## config.mk

```make
export PLATFORM = asap7
export DESIGN_NAME = sipo_deserializer_flat
export DESIGN_NICKNAME = d
export VERILOG_FILES = /design/src/rtl/sipo_deserializer_if.sv /design/src/rtl/sipo_deserializer.sv /design/src/flat_wrapper.sv
export SDC_FILE = /design/constraint.sdc
export NUM_CORES = 1
export LEC_CHECK = 0
export ABC_CLOCK_PERIOD_IN_PS = 350
export BUFFER_PORTS_ARGS = -buffer_cell BUFx2_ASAP7_75t_R
export CAP_MARGIN = 0
export CORE_MARGIN = 2
export CORE_UTILIZATION = 55
export CORNER = BC
export DETAILED_ROUTE_END_ITERATION = 10
export GPL_TIMING_DRIVEN = 0
export PLACE_DENSITY_LB_ADDON = 0.1
export SYNTH_ARGS = -nofsm -noshare
export SYNTH_HDL_FRONTEND = slang
export SYNTH_SLANG_ARGS = --single-unit
```

## constraint.sdc

```tcl
# times in ps, capacitances in fF
create_clock -name clk -period 350 [get_ports clk]
set_clock_uncertainty 15 [all_clocks]
set_input_delay 70 -clock clk [delete_from_list [all_inputs] [get_ports clk]]
set_output_delay 70 -clock clk [all_outputs]
set_load 1 [all_outputs]
```

## src/rtl/sipo_deserializer_if.sv

```systemverilog
// Serial-in and parallel-out handshake bundle for sipo_deserializer.
// The master side feeds bits and accepts words; the slave side is the deserializer.
interface sipo_deserializer_if #(
  parameter int unsigned WIDTH = 8
);
  logic             serial_in;
  logic             serial_valid;
  logic [WIDTH-1:0] parallel_out;
  logic             parallel_valid;
  logic             parallel_ready;

  modport master (
    output serial_in,
    output serial_valid,
    output parallel_ready,
    input  parallel_out,
    input  parallel_valid
  );

  modport slave (
    input  serial_in,
    input  serial_valid,
    input  parallel_ready,
    output parallel_out,
    output parallel_valid
  );
endinterface

```

## src/rtl/sipo_deserializer.sv

```systemverilog
// Serial-in parallel-out receiver: assembles WIDTH-bit words from a qualified bit
// stream and presents them through a valid/ready holding register with sticky overrun.
module sipo_deserializer #(
  parameter int unsigned WIDTH     = 8,
  parameter bit          LSB_FIRST = 1'b1
) (
  input  logic                     clk,
  input  logic                     reset_n,
  sipo_deserializer_if.slave       bus,
  input  logic                     sync_clear,
  output logic                     overrun,
  input  logic                     overrun_clear,
  output logic [$clog2(WIDTH)-1:0] bit_count,
  output logic                     busy
);
  localparam int unsigned CW = $clog2(WIDTH);
  localparam logic [CW-1:0] LAST_BIT = CW'(WIDTH - 1);

  logic [WIDTH-1:0] shift_q;
  logic [WIDTH-1:0] shift_next;
  logic [WIDTH-1:0] hold_q;
  logic             hold_valid_q;
  logic             accept;
  logic             complete;
  logic             drain;
  logic             load;

  always_comb begin
    shift_next = shift_q;
    if (LSB_FIRST) begin
      shift_next = {bus.serial_in, shift_q[WIDTH-1:1]};
    end else begin
      shift_next = {shift_q[WIDTH-2:0], bus.serial_in};
    end
  end

  assign accept   = bus.serial_valid && !sync_clear;
  assign complete = accept && (bit_count == LAST_BIT);
  assign drain    = hold_valid_q && bus.parallel_ready;
  // The holding register can take a new word if empty or emptying this edge.
  assign load     = complete && (!hold_valid_q || bus.parallel_ready);

  always_ff @(posedge clk or negedge reset_n) begin
    if (!reset_n) begin
      shift_q   <= '0;
      bit_count <= '0;
    end else if (sync_clear) begin
      shift_q   <= '0;
      bit_count <= '0;
    end else if (bus.serial_valid) begin
      shift_q   <= shift_next;
      bit_count <= complete ? '0 : bit_count + CW'(1);
    end
  end

  always_ff @(posedge clk or negedge reset_n) begin
    if (!reset_n) begin
      hold_q       <= '0;
      hold_valid_q <= 1'b0;
    end else if (load) begin
      hold_q       <= shift_next;
      hold_valid_q <= 1'b1;
    end else if (drain) begin
      hold_valid_q <= 1'b0;
    end
  end

  always_ff @(posedge clk or negedge reset_n) begin
    if (!reset_n) begin
      overrun <= 1'b0;
    end else if (complete && !load) begin
      overrun <= 1'b1;
    end else if (overrun_clear) begin
      overrun <= 1'b0;
    end
  end

  assign bus.parallel_out   = hold_q;
  assign bus.parallel_valid = hold_valid_q;
  assign busy               = (bit_count != '0);
endmodule

```

## src/flat_wrapper.sv

```systemverilog
// flat-port wrapper written by rule: the top's interface ports become plain ports
module sipo_deserializer_flat 
#(
  parameter int unsigned WIDTH     = 8,
  parameter bit          LSB_FIRST = 1'b1
)
  (clk, reset_n, sync_clear, overrun, overrun_clear, bit_count, busy, bus_serial_in, bus_serial_valid, bus_parallel_ready, bus_parallel_out, bus_parallel_valid);
  sipo_deserializer_if #(.WIDTH(WIDTH)) bus_i ();
  input  logic clk;
  input  logic reset_n;
  input  logic sync_clear;
  output logic overrun;
  input  logic overrun_clear;
  output logic [$clog2(WIDTH)-1:0] bit_count;
  output logic busy;
  input wire logic [$bits(bus_i.serial_in)-1:0] bus_serial_in;
  input wire logic [$bits(bus_i.serial_valid)-1:0] bus_serial_valid;
  input wire logic [$bits(bus_i.parallel_ready)-1:0] bus_parallel_ready;
  output wire logic [$bits(bus_i.parallel_out)-1:0] bus_parallel_out;
  output wire logic [$bits(bus_i.parallel_valid)-1:0] bus_parallel_valid;
  assign bus_i.serial_in = bus_serial_in;
  assign bus_i.serial_valid = bus_serial_valid;
  assign bus_i.parallel_ready = bus_parallel_ready;
  assign bus_parallel_out = bus_i.parallel_out;
  assign bus_parallel_valid = bus_i.parallel_valid;
  sipo_deserializer #(.WIDTH(WIDTH), .LSB_FIRST(LSB_FIRST)) u_core (.clk(clk), .reset_n(reset_n), .bus(bus_i), .sync_clear(sync_clear), .overrun(overrun), .overrun_clear(overrun_clear), .bit_count(bit_count), .busy(busy));
endmodule
```

## asap7_excerpts/config.mk

```make
# Some lines of asap7/config.mk
# A value set with ?= is a default, which the design's own settings replace.
export DONT_USE_CELLS          = *x1p*_ASAP7* *xp*_ASAP7*
export DONT_USE_CELLS          += SDF* ICG*
export PLACE_DENSITY ?= 0.60
export MIN_ROUTING_LAYER       ?= M2
export MIN_CLK_ROUTING_LAYER   ?= M4
export MAX_ROUTING_LAYER       ?= M7
```

## asap7_excerpts/tech.lef

```lef
# Some lines of asap7/lef/asap7_tech_1x_201209.lef
LAYER M1
  TYPE ROUTING ;
  DIRECTION VERTICAL ;
  PITCH 0.036 ;
  WIDTH 0.018 ;
END M1
LAYER M2
  TYPE ROUTING ;
  DIRECTION HORIZONTAL ;
  WIDTH 0.018 ;
  PITCH 0.045 0.036 ;
END M2
LAYER M3
  TYPE ROUTING ;
  DIRECTION VERTICAL ;
  PITCH 0.036 ;
  WIDTH 0.018 ;
END M3
LAYER M4
  TYPE ROUTING ;
  DIRECTION HORIZONTAL ;
  PITCH 0.048 ;
  WIDTH 0.024 ;
END M4
LAYER M5
  TYPE ROUTING ;
  DIRECTION VERTICAL ;
  PITCH 0.048 ;
  WIDTH 0.024 ;
END M5
LAYER M6
  TYPE ROUTING ;
  DIRECTION HORIZONTAL ;
  PITCH 0.064 ;
  WIDTH 0.032 ;
END M6
LAYER M7
  TYPE ROUTING ;
  DIRECTION VERTICAL ;
  PITCH 0.064 ;
  WIDTH 0.032 ;
  TYPE ROUTING ;
  DIRECTION VERTICAL ;
END M7
# Some lines of asap7/lef/asap7sc7p5t_28_R_1x_220121a.lef
SITE asap7sc7p5t
  CLASS CORE ;
  SIZE 0.054 BY 0.270 ;
END asap7sc7p5t
```

## asap7_excerpts/setRC.tcl

```tcl
# Some lines of asap7/setRC.tcl
# kohm/um and fF/um, for estimates until the routed wires are extracted.
set_layer_rc -layer M2 -resistance 4.62311E-02 -capacitance 1.84542E-01
set_layer_rc -layer M3 -resistance 3.63251E-02 -capacitance 1.53955E-01
set_layer_rc -layer M4 -resistance 2.03083E-02 -capacitance 1.89434E-01
set_layer_rc -layer M5 -resistance 1.93005E-02 -capacitance 1.71593E-01
set_layer_rc -layer M6 -resistance 1.18619E-02 -capacitance 1.76146E-01
set_layer_rc -layer M7 -resistance 1.25311E-02 -capacitance 1.47030E-01
set_wire_rc -signal -resistance 3.23151E-02 -capacitance 1.73323E-01
set_wire_rc -clock -resistance 5.13971E-02 -capacitance 1.44549E-01
```

## asap7_excerpts/cells.lib

```liberty
/* An excerpt, not the whole library; the values are those that the flow read. It holds, for a
   selection of cell families, the type with the most total area after synthesis of run 1. It also
   covers part of the worst setup path after layout of run 1. Some of that path's arcs have their
   delay table, with only the index points near the path's slews and loads. The other tables are
   samples, cut to their first index points. All files have the units and conditions of the first.
   Other cells, attributes and tables are omitted. */
/* asap7/lib/NLDM/asap7sc7p5t_INVBUF_RVT_FF_nldm_220122.lib.gz */
library (asap7sc7p5t_INVBUF_RVT_FF_nldm_211120) {
  delay_model : table_lookup;
  capacitive_load_unit (1,ff);
  leakage_power_unit : "1pW";
  time_unit : "1ps";
  voltage_unit : "1V";
  nom_temperature : 0;
  nom_voltage : 0.77;
  operating_conditions (PVT_0P77V_0C) {
    process : 1;
    temperature : 0;
    voltage : 0.77;
  }
  lu_table_template (delay_template_7x7_x1) {
    variable_1 : input_net_transition;
    variable_2 : total_output_net_capacitance;
  }
  cell (BUFx2_ASAP7_75t_R) {
    area : 0.0729;
    pin (Y) {
      direction : output;
      function : "A";
      timing () {
        related_pin : "A";
        timing_sense : positive_unate;
        timing_type : combinational;
        cell_fall (delay_template_7x7_x1) {
          index_1 ("5, 10, 20");
          index_2 ("1.44, 2.88");
          values ( \
            "13.3951, 15.6055", \
            "15.033, 17.2451", \
            "18.1586, 20.3794" \
          );
        }
      }
    }
    pin (A) {
      direction : input;
      capacitance : 0.577042;
    }
  }
  cell (INVx1_ASAP7_75t_R) {
    area : 0.04374;
    leakage_power () {
      value : 32.6162;
    }
    pin (Y) {
      direction : output;
      function : "!A";
      timing () {
        related_pin : "A";
        timing_sense : negative_unate;
        timing_type : combinational;
        cell_fall (delay_template_7x7_x1) {
          index_1 ("5, 10");
          index_2 ("0.72, 1.44");
          values ( \
            "4.69356, 6.37879", \
            "5.91043, 7.93671" \
          );
        }
      }
    }
    pin (A) {
      direction : input;
      capacitance : 0.683716;
    }
  }
}
/* asap7/lib/NLDM/asap7sc7p5t_OA_RVT_FF_nldm_211120.lib.gz */
library (asap7sc7p5t_OA_RVT_FF_nldm_211120) {
  cell (OA211x2_ASAP7_75t_R) {
    area : 0.11664;
    leakage_power () {
      value : 109.87;
    }
    pin (Y) {
      direction : output;
      function : "(A1 * B * C) + (A2 * B * C)";
    }
    pin (A1) {
      direction : input;
      capacitance : 0.541166;
    }
    pin (A2) {
      direction : input;
      capacitance : 0.570419;
    }
    pin (B) {
      direction : input;
      capacitance : 0.437017;
    }
    pin (C) {
      direction : input;
      capacitance : 0.447261;
    }
  }
}
/* asap7/lib/NLDM/asap7sc7p5t_SIMPLE_RVT_FF_nldm_211120.lib.gz */
library (asap7sc7p5t_SIMPLE_RVT_FF_nldm_250407) {
  lu_table_template (delay_template_7x7) {
    variable_1 : input_net_transition;
    variable_2 : total_output_net_capacitance;
  }
  cell (AND3x1_ASAP7_75t_R) {
    area : 0.08748;
    pin (Y) {
      direction : output;
      function : "(A * B * C)";
      timing () {
        related_pin : "B";
        timing_sense : positive_unate;
        timing_type : combinational;
        cell_rise (delay_template_7x7) {
          index_1 ("20, 40");
          index_2 ("0.72, 1.44");
          values ( \
            "19.5793, 22.1907", \
            "22.2795, 24.9614" \
          );
        }
      }
    }
    pin (A) {
      direction : input;
      capacitance : 0.653322;
    }
    pin (B) {
      direction : input;
      capacitance : 0.612447;
    }
    pin (C) {
      direction : input;
      capacitance : 0.645417;
    }
  }
  cell (NAND2x1_ASAP7_75t_R) {
    area : 0.08748;
    cell_leakage_power : 73.0228;
    leakage_power () {
      value : 73.0228;
    }
    pin (Y) {
      direction : output;
      function : "(!A) + (!B)";
    }
    pin (A) {
      direction : input;
      capacitance : 1.07898;
    }
    pin (B) {
      direction : input;
      capacitance : 1.08055;
    }
  }
  cell (XNOR2x2_ASAP7_75t_R) {
    area : 0.16038;
    cell_leakage_power : 154.365;
    leakage_power () {
      value : 154.365;
    }
    pin (Y) {
      direction : output;
      function : "(A * B) + (!A * !B)";
    }
    pin (A) {
      direction : input;
      capacitance : 1.08224;
    }
    pin (B) {
      direction : input;
      capacitance : 1.01434;
    }
  }
}
/* asap7/lib/NLDM/asap7sc7p5t_SEQ_RVT_FF_nldm_220123.lib */
library (asap7sc7p5t_SEQ_RVT_FF_nldm_220123) {
  lu_table_template (delay_template_7x7) {
    variable_1 : input_net_transition;
    variable_2 : total_output_net_capacitance;
  }
  power_lut_template (passive_power_template_7x1) {
    variable_1 : input_transition_time;
  }
  cell (DFFASRHQNx1_ASAP7_75t_R) {
    area : 0.37908;
    leakage_power () {
      value : 190.671;
    }
    pin (QN) {
      direction : output;
      function : "IQN";
      timing () {
        related_pin : "CLK";
        timing_sense : non_unate;
        timing_type : rising_edge;
        cell_rise (delay_template_7x7) {
          index_1 ("10, 20, 40");
          index_2 ("2.88, 5.76, 11.52");
          values ( \
            "47.8334, 57.5094, 74.0094", \
            "50.5411, 60.2201, 76.7139", \
            "54.4694, 64.1477, 80.6348" \
          );
        }
      }
    }
    pin (CLK) {
      direction : input;
      capacitance : 0.503152;
      internal_power () {
        when : "(!D * !RESETN * !SETN * !QN)";
        rise_power (passive_power_template_7x1) {
          index_1 ("5, 10");
          values ( \
            "0.3345, 0.32966" \
          );
        }
      }
    }
    pin (D) {
      direction : input;
      capacitance : 0.623429;
    }
    pin (RESETN) {
      direction : input;
      capacitance : 0.802909;
    }
    pin (SETN) {
      direction : input;
      capacitance : 1.16446;
    }
    ff (IQN,IQNN) {
      clear : "!SETN";
      clocked_on : "CLK";
      next_state : "!D";
      preset : "!RESETN";
    }
  }
}
```

; The excerpt's cells in the synthesized netlist of run 1
[synth_cells_by_type]
columns = cell, count, area_um2
row1 = DFFASRHQNx1, 20, 7.582
row2 = NAND2x1, 15, 1.312
row3 = OA211x2, 7, 0.816
row4 = INVx1, 17, 0.744
row5 = XNOR2x2, 2, 0.321
row6 = AND3x1, 2, 0.175
row7 = BUFx2, 1, 0.073
row8 = other types (12), 23, 2.406
row9 = all cells, 87, 13.428

; Worst setup path after layout of run 1, arc by arc
; With extracted wires. A load is pins plus wire; the timer also models wire resistance, so a delay can differ from the table's value at that load.
[layout_launch]
path_type = register -> output
launch_clk_at_ps = 33.1
[layout_arcs]
columns = cell, arc, edges, wire_delay_in_ps, in_slew_ps, fanout, load_fF, arc_delay_ps
row1 = DFFASRHQNx1, CLK to QN, rise to rise, 0.0, 23.3, 4, 4.31, 55.7
row2 = AND3x1, B to Y, rise to rise, 0.7, 37.2, 1, 0.72, 21.9
row3 = INVx1, A to Y, rise to fall, 0.1, 9.5, 1, 0.68, 5.7
row4 = BUFx2, A to Y, fall to fall, 0.1, 6.2, 1, 1.33, 13.6
[layout_path_end]
t_arrival_ps = 130.8
required_ps = 265.0
setup_slack_ps = 134.2

==> metrics.txt, run 1 <==
Slew @ Worst Pin 63.5 ps; unrepaired setup endpoints after global routing false; Max-Cap Viols 0; critical path class reg2out; static leakage 0.00840 uW; Rows 17; largest net degree at the start of global routing 21; routability-driven placement congestion ratio 0.518; drt drc 0; post-synthesis register bit count 20; ranking of synthesized cells by area DFFASRHQNx1, NAND2x1, OA211x2; vias in the first global route 882; post_cts resized 0; sequential share of the synthesized area 56.5%; HP Class in2reg; slew margin rel. 80.1%; Starting DRT DRC Count 18; final hold violation count 0; Area growth syn-to-layout 27.4%; DR WL/cell 1.45 um; status completed; final setup fails 0; CTS hold repair buffers 0; Synth area leader DFFASRHQNx1; grt peak-use layer M3; Fin Hold WS 23.2 ps; vias per cell 5.32; GRT M3 Usage 8.10%; share of cells above drive strength 1 38.5%; CTS sink cnt 20; Critical Path Source Type flip-flop; final period utilization 61.7%; Avg Cell Area, Syn 0.154 sq um; TritonCTS clock tree built; remaining antenna violation count after routing 0; DRT Pass-1 Iters 2; GRT Residual Overflow 0; Period minus WS final 216 ps; Peak VDD IR 0.00330 V; top-area cell type share of the netlist area 56.5%; Finished Cell Area 17.1 sq um; Critical Path Max Stage Delay 56 ps; CP arrival 131 ps; Fmax 4630 MHz; PortBufs 20; htree depth 1; CP Capture Type primary output; Post-CTS Setup Inserts 0; die width 8.94 um; total negative setup slack 0 ps; Worst Path Required 265 ps; M4 Use GR 2.17%; Clk Tree Root Cell BUFx2; clock slew seen by the registers of the worst setup and hold paths 24 ps; first-pass GRT wire length 393 um; final HPWL from detailed placement 191 um; Pwr Density 7610 mW/mm^2; Mapped Cells 87; Pins Over Slew Limit 0; initial core utilization 60.2%; Skew-Pair Late Insertion Delay 33 ps; worst-path cell chain AND3x1 -> INVx1 -> BUFx2; Total Routing Usage GR 3.83%; clk buf depth 2; Core ar. 22.3 sq um; Num CTS Buffers 3; Die H 8.94 um; DP Area 16.7 sq um; nets 138; M2 Use GR 7.08%; Routed WL 238 um; Mapped Area 13.4 sq um; Ys Warns 1; die area 79.9 sq um; ant diodes 0; via count 873; Critical Path Fanout Max 4; num ports 21; crit path max-delay cell type DFFASRHQNx1; Yosys cell types 19
## synthesized netlist by cell type
| library cell | count |
|---|---|
| XNOR2x2 | 2 |
| OR2x6 | 1 |
| OA21x2 | 7 |
| AO21x1 | 1 |
| BUFx6f | 1 |
| NAND2x1 | 15 |
| AND5x2 | 1 |
| BUFx2 | 1 |
| OR3x1 | 2 |
| INVx1 | 17 |
| INVx2 | 3 |
| OA211x2 | 7 |
| AO21x2 | 1 |
| AND3x1 | 2 |
| NOR2x1 | 2 |
| TIEHIx1 | 1 |
| DFFASRHQNx1 | 20 |
| OAI22x1 | 1 |
| AND2x2 | 2 |
## metrics by stage
stage / utilization (%) / total power (uW) / cells / setup slack [ps]
after floorplan: - / 75.0 / 106 / 160
after global placement: 74.9 / 81.8 / 160 / 141
after detailed placement: 74.9 / 82.3 / 160 / 140
after CTS: 76.7 / 131 / 164 / 134
after global routing: 76.7 / 134 / 164 / 129
final: 76.7 / 130 / 164 / 134
## logic make-up (layout without fill, tap and decap cells)
family,Yosys count,count (layout),share of synthesized area [%]
and+or+nand+nor,25,25,18.5
buffers and inverters,22,46,8.47
DFF,20,20,56.5
AOI/OAI and AO/OA,17,17,13.9
xor gates and xnor gates,2,2,2.39
other,1,20,0.326
## metal layers
metal	share of wire (%)	wire (um)	vias up
M1	-	-	335
M2	33	78	470
M3	52	123	50
M4	11	26	18
M5	3.8	9	0
M6	0	0	0
M7	0	0	-
## layout make-up
cell class              count  area, sq um
plain buffers               2        0.219
repair buffers             20         1.46
clock buffers               4        0.394
multi-input cells          44         4.67
tie cells                  20        0.875
fillers                   115         5.21
flip-flops and latches     20         7.58
inverters                  20        0.919
well taps                  34        0.991
## placed cells by master, fill, tap and decap left out
cell	count
BUFx8	1
AO21x1	1
INVx2	3
TIEHIx1	20
OAI22x1	1
OA211x2	7
NOR2x1	2
AO21x2	1
INVx1	17
BUFx6f	1
AND3x1	2
OR3x1	2
DFFASRHQNx1	20
AND5x2	1
BUFx2	24
NAND2x1	15
OA21x2	7
XNOR2x2	2
AND2x2	2
OR2x6	1
## final timing paths
check	startpoint	end	slack (ps)	cells past startpoint
worst max register to register	u_core.bus.parallel_valid$_DFFE_PN0P_	u_core.bus.parallel_out[5]$_DFFE_PN0P_	171	5
worst max-delay path	u_core.bit_count[0]$_DFFE_PN0P_	busy	134	3
min in group asynchronous	reset_n	u_core.bus.parallel_out[1]$_DFFE_PN0P_	27	1
max in group asynchronous	reset_n	u_core.shift_q[3]$_DFFE_PN0P_	280	1
worst min-delay path	overrun_clear	u_core.overrun$_DFFE_PN0P_	23	2
worst min register to register	u_core.overrun$_DFFE_PN0P_	u_core.overrun$_DFFE_PN0P_	24	1
## worst max-delay path, delay by kind of cell (launching register included)
family	cells	cell delay (ps)
buffers and inverters	2	19
DFF	1	56
and+or+nand+nor	1	22
## state kept, by name (all words and copies together), names as in the netlist
name	cells
u_core.bus.parallel_valid	1
u_core.bus.parallel_out	8
u_core.overrun	1
u_core.bit_count	3
u_core.shift_q	7
## power breakdown
part           internal [uW]  switching, uW  leakage (uW)
Combinational           9.23           11.0       0.00603
Sequential              56.8           3.45       0.00209
Clock                   24.5           25.1      0.000283
Note: power is estimated with default switching activity, not from simulation.
==> inputs of run 2 (changes only) <==
- ABC_CLOCK_PERIOD_IN_PS: 350 -> 190
- CORE_UTILIZATION: 55 -> 48
- clock period: 350 -> 190 ps (I/O delays scaled with it)
==> run 2 against run 1 <==
  * Hold slack worse by 21 ps
  * Non-clock buffer count up 3
  * Combinational power up 97%
  * Sequential power up 82%
  * Register-to-register slack worse by 160 ps
  * Critical path depth unchanged
  * Sequential share of layout area down 0.74 points
  * Critical endpoint unchanged
  * Largest cell class unchanged
  * Largest power group unchanged
  * Highest routed layer unchanged
==> metrics.txt, run 2 (synthesis gave the netlist of run 1 again) <==
status completed; PortBufs 20; Critical Path Fanout Max 4; Pwr Density 14,000 mW/mm^2; HP Class in2reg; Total Routing Usage GR 3.66%; crit path max-delay cell type DFFASRHQNx1; Die H 9.29 um; GRT M3 Usage 6.61%; most common cell after layout, fill and taps aside BUFx2; CP Capture Type primary output; Cells after DPL 162; first-pass GRT wire length 405 um; initial core utilization 53.3%; post_cts resized 0; final period utilization 96.1%; routability-driven placement congestion ratio 0.519; Routed WL 241 um; via count 877; Slew @ Worst Pin 68.6 ps; Crit path max-delay family flip-flops; Pins Over Slew Limit 0; ant diodes 0; Clk Tree Root Cell BUFx2; TritonCTS clock tree built; clk buf depth 2; Skew-Pair Late Insertion Delay 34 ps; Worst Path Required 137 ps; M2 Use GR 7.49%; Num CTS Buffers 3; unrepaired setup endpoints after global routing false; Area growth syn-to-layout 29.5%; DP Area 16.8 sq um; nets 141; DR WL/cell 1.43 um; Core ar. 25.2 sq um; htree depth 1; Rows 18; total negative setup slack 0 ps; M4 Use GR 2.03%; Peak VDD IR 0.00628 V; Critical Path Max Stage Delay 53 ps; DRT Pass-1 Iters 3; worst-path cell chain AND3x1 -> INVx1 -> BUFx2; Max-Cap Viols 0; critical path class reg2out; final setup fails 0; grt peak-use layer M2; share of cells above drive strength 1 39.8%; vias in the first global route 825; vias per cell 5.19; remaining antenna violation count after routing 0; GRT Residual Overflow 0; WP buf/inv 2; slew margin rel. 78.6%; clock slew seen by the registers of the worst setup and hold paths 24 ps; num ports 21; Period minus WS final 183 ps; die area 86.3 sq um; die width 9.29 um; Starting DRT DRC Count 21; CP arrival 130 ps; largest net degree at the start of global routing 21; Finished Cell Area 17.4 sq um; final hold violation count 0; drt drc 0; final HPWL from detailed placement 188 um; Critical Path Source Type flip-flop; max reg flops 8; CTS sink cnt 20; Cell Count, Final, Fillers Out 169; commonest non-fill, non-tap cells in the layout BUFx2, DFFASRHQNx1, TIEHIx1, INVx1, NAND2x1; static leakage 0.00858 uW; Fmax 5480 MHz
-- run 2: cell types whose count changed in the layout (fill, tap and decap cells not counted) --
cell / before / now
BUFx2: 24 / 26
BUFx3: 0 / 1
-- run 2: worst paths after layout --
check                                                 startpoint                                endpoint  slack (ps)  depth (start not counted)
min reg2reg                           u_core.overrun$_DFFE_PN0P_              u_core.overrun$_DFFE_PN0P_          25                          1
min in group asynchronous                                reset_n  u_core.bus.parallel_out[6]$_DFFE_PN0P_           3                          2
max                              u_core.bit_count[2]$_DFFE_PN0P_                                    busy           7                          3
max reg2reg                u_core.bus.parallel_valid$_DFFE_PN0P_  u_core.bus.parallel_out[5]$_DFFE_PN0P_          12                          5
max in group asynchronous                                reset_n         u_core.bit_count[1]$_DFFE_PN0P_         139                          2
min                                                overrun_clear              u_core.overrun$_DFFE_PN0P_           2                          3
-- run 2: area by class of cell --
cell class / instances / area (sq um)
Tie cell: 20 / 0.875
Multi-Input combinational cell: 44 / 4.67
Timing Repair Buffer: 23 / 1.69
Inverter: 20 / 0.919
Tap cell: 36 / 1.05
Fill cell: 135 / 7.80
Buffer: 2 / 0.219
Clock buffer: 4 / 0.394
Sequential cell: 20 / 7.58
-- run 2: repair_timing --
action / CTS / global route
endpoints found under the setup margin: 0 / 1
hold buffers: 2 / 0
endpoints found under the hold margin: 21 / 0
setup buffers: 0 / 1
-- run 2: metrics by stage --
step	utilization, %	power (uW)	hold WS, ps	worst slack (ps)
after floorplan	-	138	6.10	23.7
after global placement	66.6	151	23.4	13.4
after detailed placement	66.6	151	23.9	12.7
after CTS	68.7	244	1.04	4.06
after global routing	69.0	254	0.133	2.16
final	69.0	243	1.71	7.44
-- run 2: worst min-delay path: stages --
cell and delay [ps]:
BUFx2 10, BUFx2 12, OAI22x1 5
-- run 2: power breakdown --
| group | total (uW) | switching (uW) | internal, uW |
|---|---|---|---|
| logic | 39.7 | 21.0 | 18.7 |
| clock network | 93.2 | 48.1 | 45.1 |
| registers | 110 | 5.82 | 105 |
-- run 2: per-layer routing --
metal / vias to the layer above / routed length [um]
M5: 0 / 13
M7: - / 0
M3: 62 / 112
M4: 14 / 31
M6: 0 / 0
M1: 341 / -
M2: 460 / 84
==> inputs of run 3 (changes only) <==
- ABC_CLOCK_PERIOD_IN_PS: 190 -> unset
- CORE_UTILIZATION: 48 -> 51
- CTS_BUF_LIST: unset -> BUFx8_ASAP7_75t_R
- PLACE_DENSITY_LB_ADDON: 0.1 -> 0.3
==> run 3 against run 2 <==
  * Final cell count down 0.59%
  * Highest routed layer unchanged
  * Flip-flop and latch count unchanged
  * Clock power up 56%
  * Largest cell class unchanged
  * Die area down 3.4%
  * Global-route usage down 0.17 points
  * Sequential power about the same
  * Power up 21%
  * Sequential share of layout area down 0.54 points
  * Clock-buffer cell count unchanged
  * Non-clock buffer count down 1
  * Routed wire length down 2.5%
==> metrics.txt, run 3 (synthesis gave the netlist of run 1 again) <==
FILL cells 131; CTS sink cnt 20; worst-path cell chain AND3x1 -> INVx1 -> BUFx2; PortBufs 20; initial core utilization 54.4%; WP buf/inv 2; share of cells above drive strength 1 39.4%; clk buf depth 2; die area 83.4 sq um; final period utilization 95.0%; status completed; Cell Count, Final, Fillers Out 168; Cells after DPL 162; Routed WL 235 um; largest net degree at the start of global routing 21; Crit path max-delay family flip-flops; Fmax 5540 MHz; Critical Path Source Type flip-flop; worst hold stages 3; commonest non-fill, non-tap cells in the layout BUFx2, DFFASRHQNx1, TIEHIx1, INVx1, NAND2x1; Worst path depth 3; Pwr Density 16,700 mW/mm^2; Rows 18; Num CTS Buffers 3; unrepaired setup endpoints after global routing false; Clk Tree Root Cell BUFx8; Multi-input gate area 4.67 sq um; static leakage 0.00881 uW; Total Routing Usage GR 3.49%; Pins Over Slew Limit 0; HP Class in2reg; GRT Residual Overflow 0; nets 140; ant diodes 0; combinational power share 13.0%; most common cell after layout, fill and taps aside BUFx2; Post-CTS Setup Inserts 0; Worst Hold Launch overrun_clear; Critical Path Fanout Max 4; post-layout util 71.4%; Skew-Pair Late Insertion Delay 34 ps; Net Sw Power 76.3 uW; Slew @ Worst Pin 65.9 ps; Worst Path Required 137 ps; FF-to-FF End u_core.bus.parallel_out[5]$_DFFE_PN0P_; remaining antenna violation count after routing 0; Area growth syn-to-layout 31.2%; max reg flops 8; crit path max-delay cell type DFFASRHQNx1; via count 866; final HPWL from detailed placement 185 um; RR Startpoint u_core.bit_count[2]$_DFFE_PN0P_; post_cts resized 0; Critical Path Max Stage Delay 52 ps; final setup fails 0; clock network fraction of design power 49.0%; vias per cell 5.15; final hold violation count 0; routability-driven placement congestion ratio 0.513; drt drc 0; CP arrival 128 ps; num ports 21; Worst R2R Setup Slack 16 ps; htree depth 1; total negative setup slack 0 ps; Starting DRT DRC Count 22; Hold EP u_core.overrun$_DFFE_PN0P_; TritonCTS clock tree built; slew margin rel. 79.4%; Max-Cap Viols 0; die width 9.13 um; CP Capture Type primary output; clock slew seen by the registers of the worst setup and hold paths 12 ps; internal power 219 uW; DR WL/cell 1.40 um; Peak VDD IR 0.00965 V; Storage cell area 7.58 sq um; critical path class reg2out; Period minus WS final 181 ps; Core ar. 24.7 sq um; first-pass GRT wire length 392 um; CTS hold repair buffers 2; Switching Fraction 25.9%; r2r worst-path depth 5; Seq pwr share 38.0%; vias in the first global route 824; DRT Pass-1 Iters 2; Die H 9.13 um
[run 3: through the flow]
step / hold WS (ps) / setup WS, ps / power, uW / instance area (sq um)
finish: 5.12 / 9.48 / 295 / 17.6
global route: 4.90 / 6.29 / 303 / 17.6
CTS: 5.14 / 10.0 / 296 / 17.6
detailed placement: 23.8 / 14.2 / 151 / 16.8
global placement: 23.3 / 14.2 / 151 / 16.8
floorplan: 6.10 / 23.7 / 138 / 14.3
[run 3: worst min-delay path, delay by kind of cell]
family	cells	cell delay [ps]
buffers and inverters	2	22
AOI/OAI and AO/OA	1	5
[run 3: how the worst max path moves through the flow]
stage | endpoint | slack (ps) | startpoint
3_5_place_dp | u_core.bus.parallel_out[6]$_DFFE_PN0P_ | 14 | bus_parallel_ready
4_1_cts | busy | 10 | u_core.bit_count[0]$_DFFE_PN0P_
6_report | busy | 9 | u_core.bit_count[0]$_DFFE_PN0P_
2_1_floorplan | u_core.bus.parallel_out[6]$_DFFE_PN0P_ | 24 | u_core.bus.parallel_valid$_DFFE_PN0P_
5_1_grt | busy | 6 | u_core.bit_count[0]$_DFFE_PN0P_
3_3_place_gp | u_core.bus.parallel_out[5]$_DFFE_PN0P_ | 14 | bus_parallel_ready
[run 3: per-layer routing]
| metal | routed length, um | up-vias | track usage, % | share of wire (%) |
|---|---|---|---|---|
| M1 | - | 339 | - | - |
| M2 | 86 | 471 | 7.30 | 37 |
| M3 | 119 | 45 | 6.79 | 51 |
| M4 | 23 | 11 | 2.08 | 9.8 |
| M5 | 6 | 0 | 0.860 | 2.6 |
| M6 | 0 | 0 | 0 | 0 |
| M7 | 0 | - | 0 | 0 |
[run 3: power groups by stage]
stage / combinational [uW] / clock, uW / sequential, uW
floorplan: 24.7 / 0 / 113
global placement: 36.7 / 0 / 114
detailed placement: 37.3 / 0 / 114
CTS: 38.5 / 146 / 112
global route: 40.6 / 150 / 112
finish: 38.2 / 145 / 112
[run 3: area by class of cell]
cell class / count / share of cell area [%]
clock buffer: 4 / 3.97
tie: 20 / 4.97
buffer: 2 / 1.24
inverter: 20 / 5.22
sequential: 20 / 43.0
multi-input combinational: 44 / 26.5
tap: 36 / 5.96
timing repair buffer: 22 / 9.11
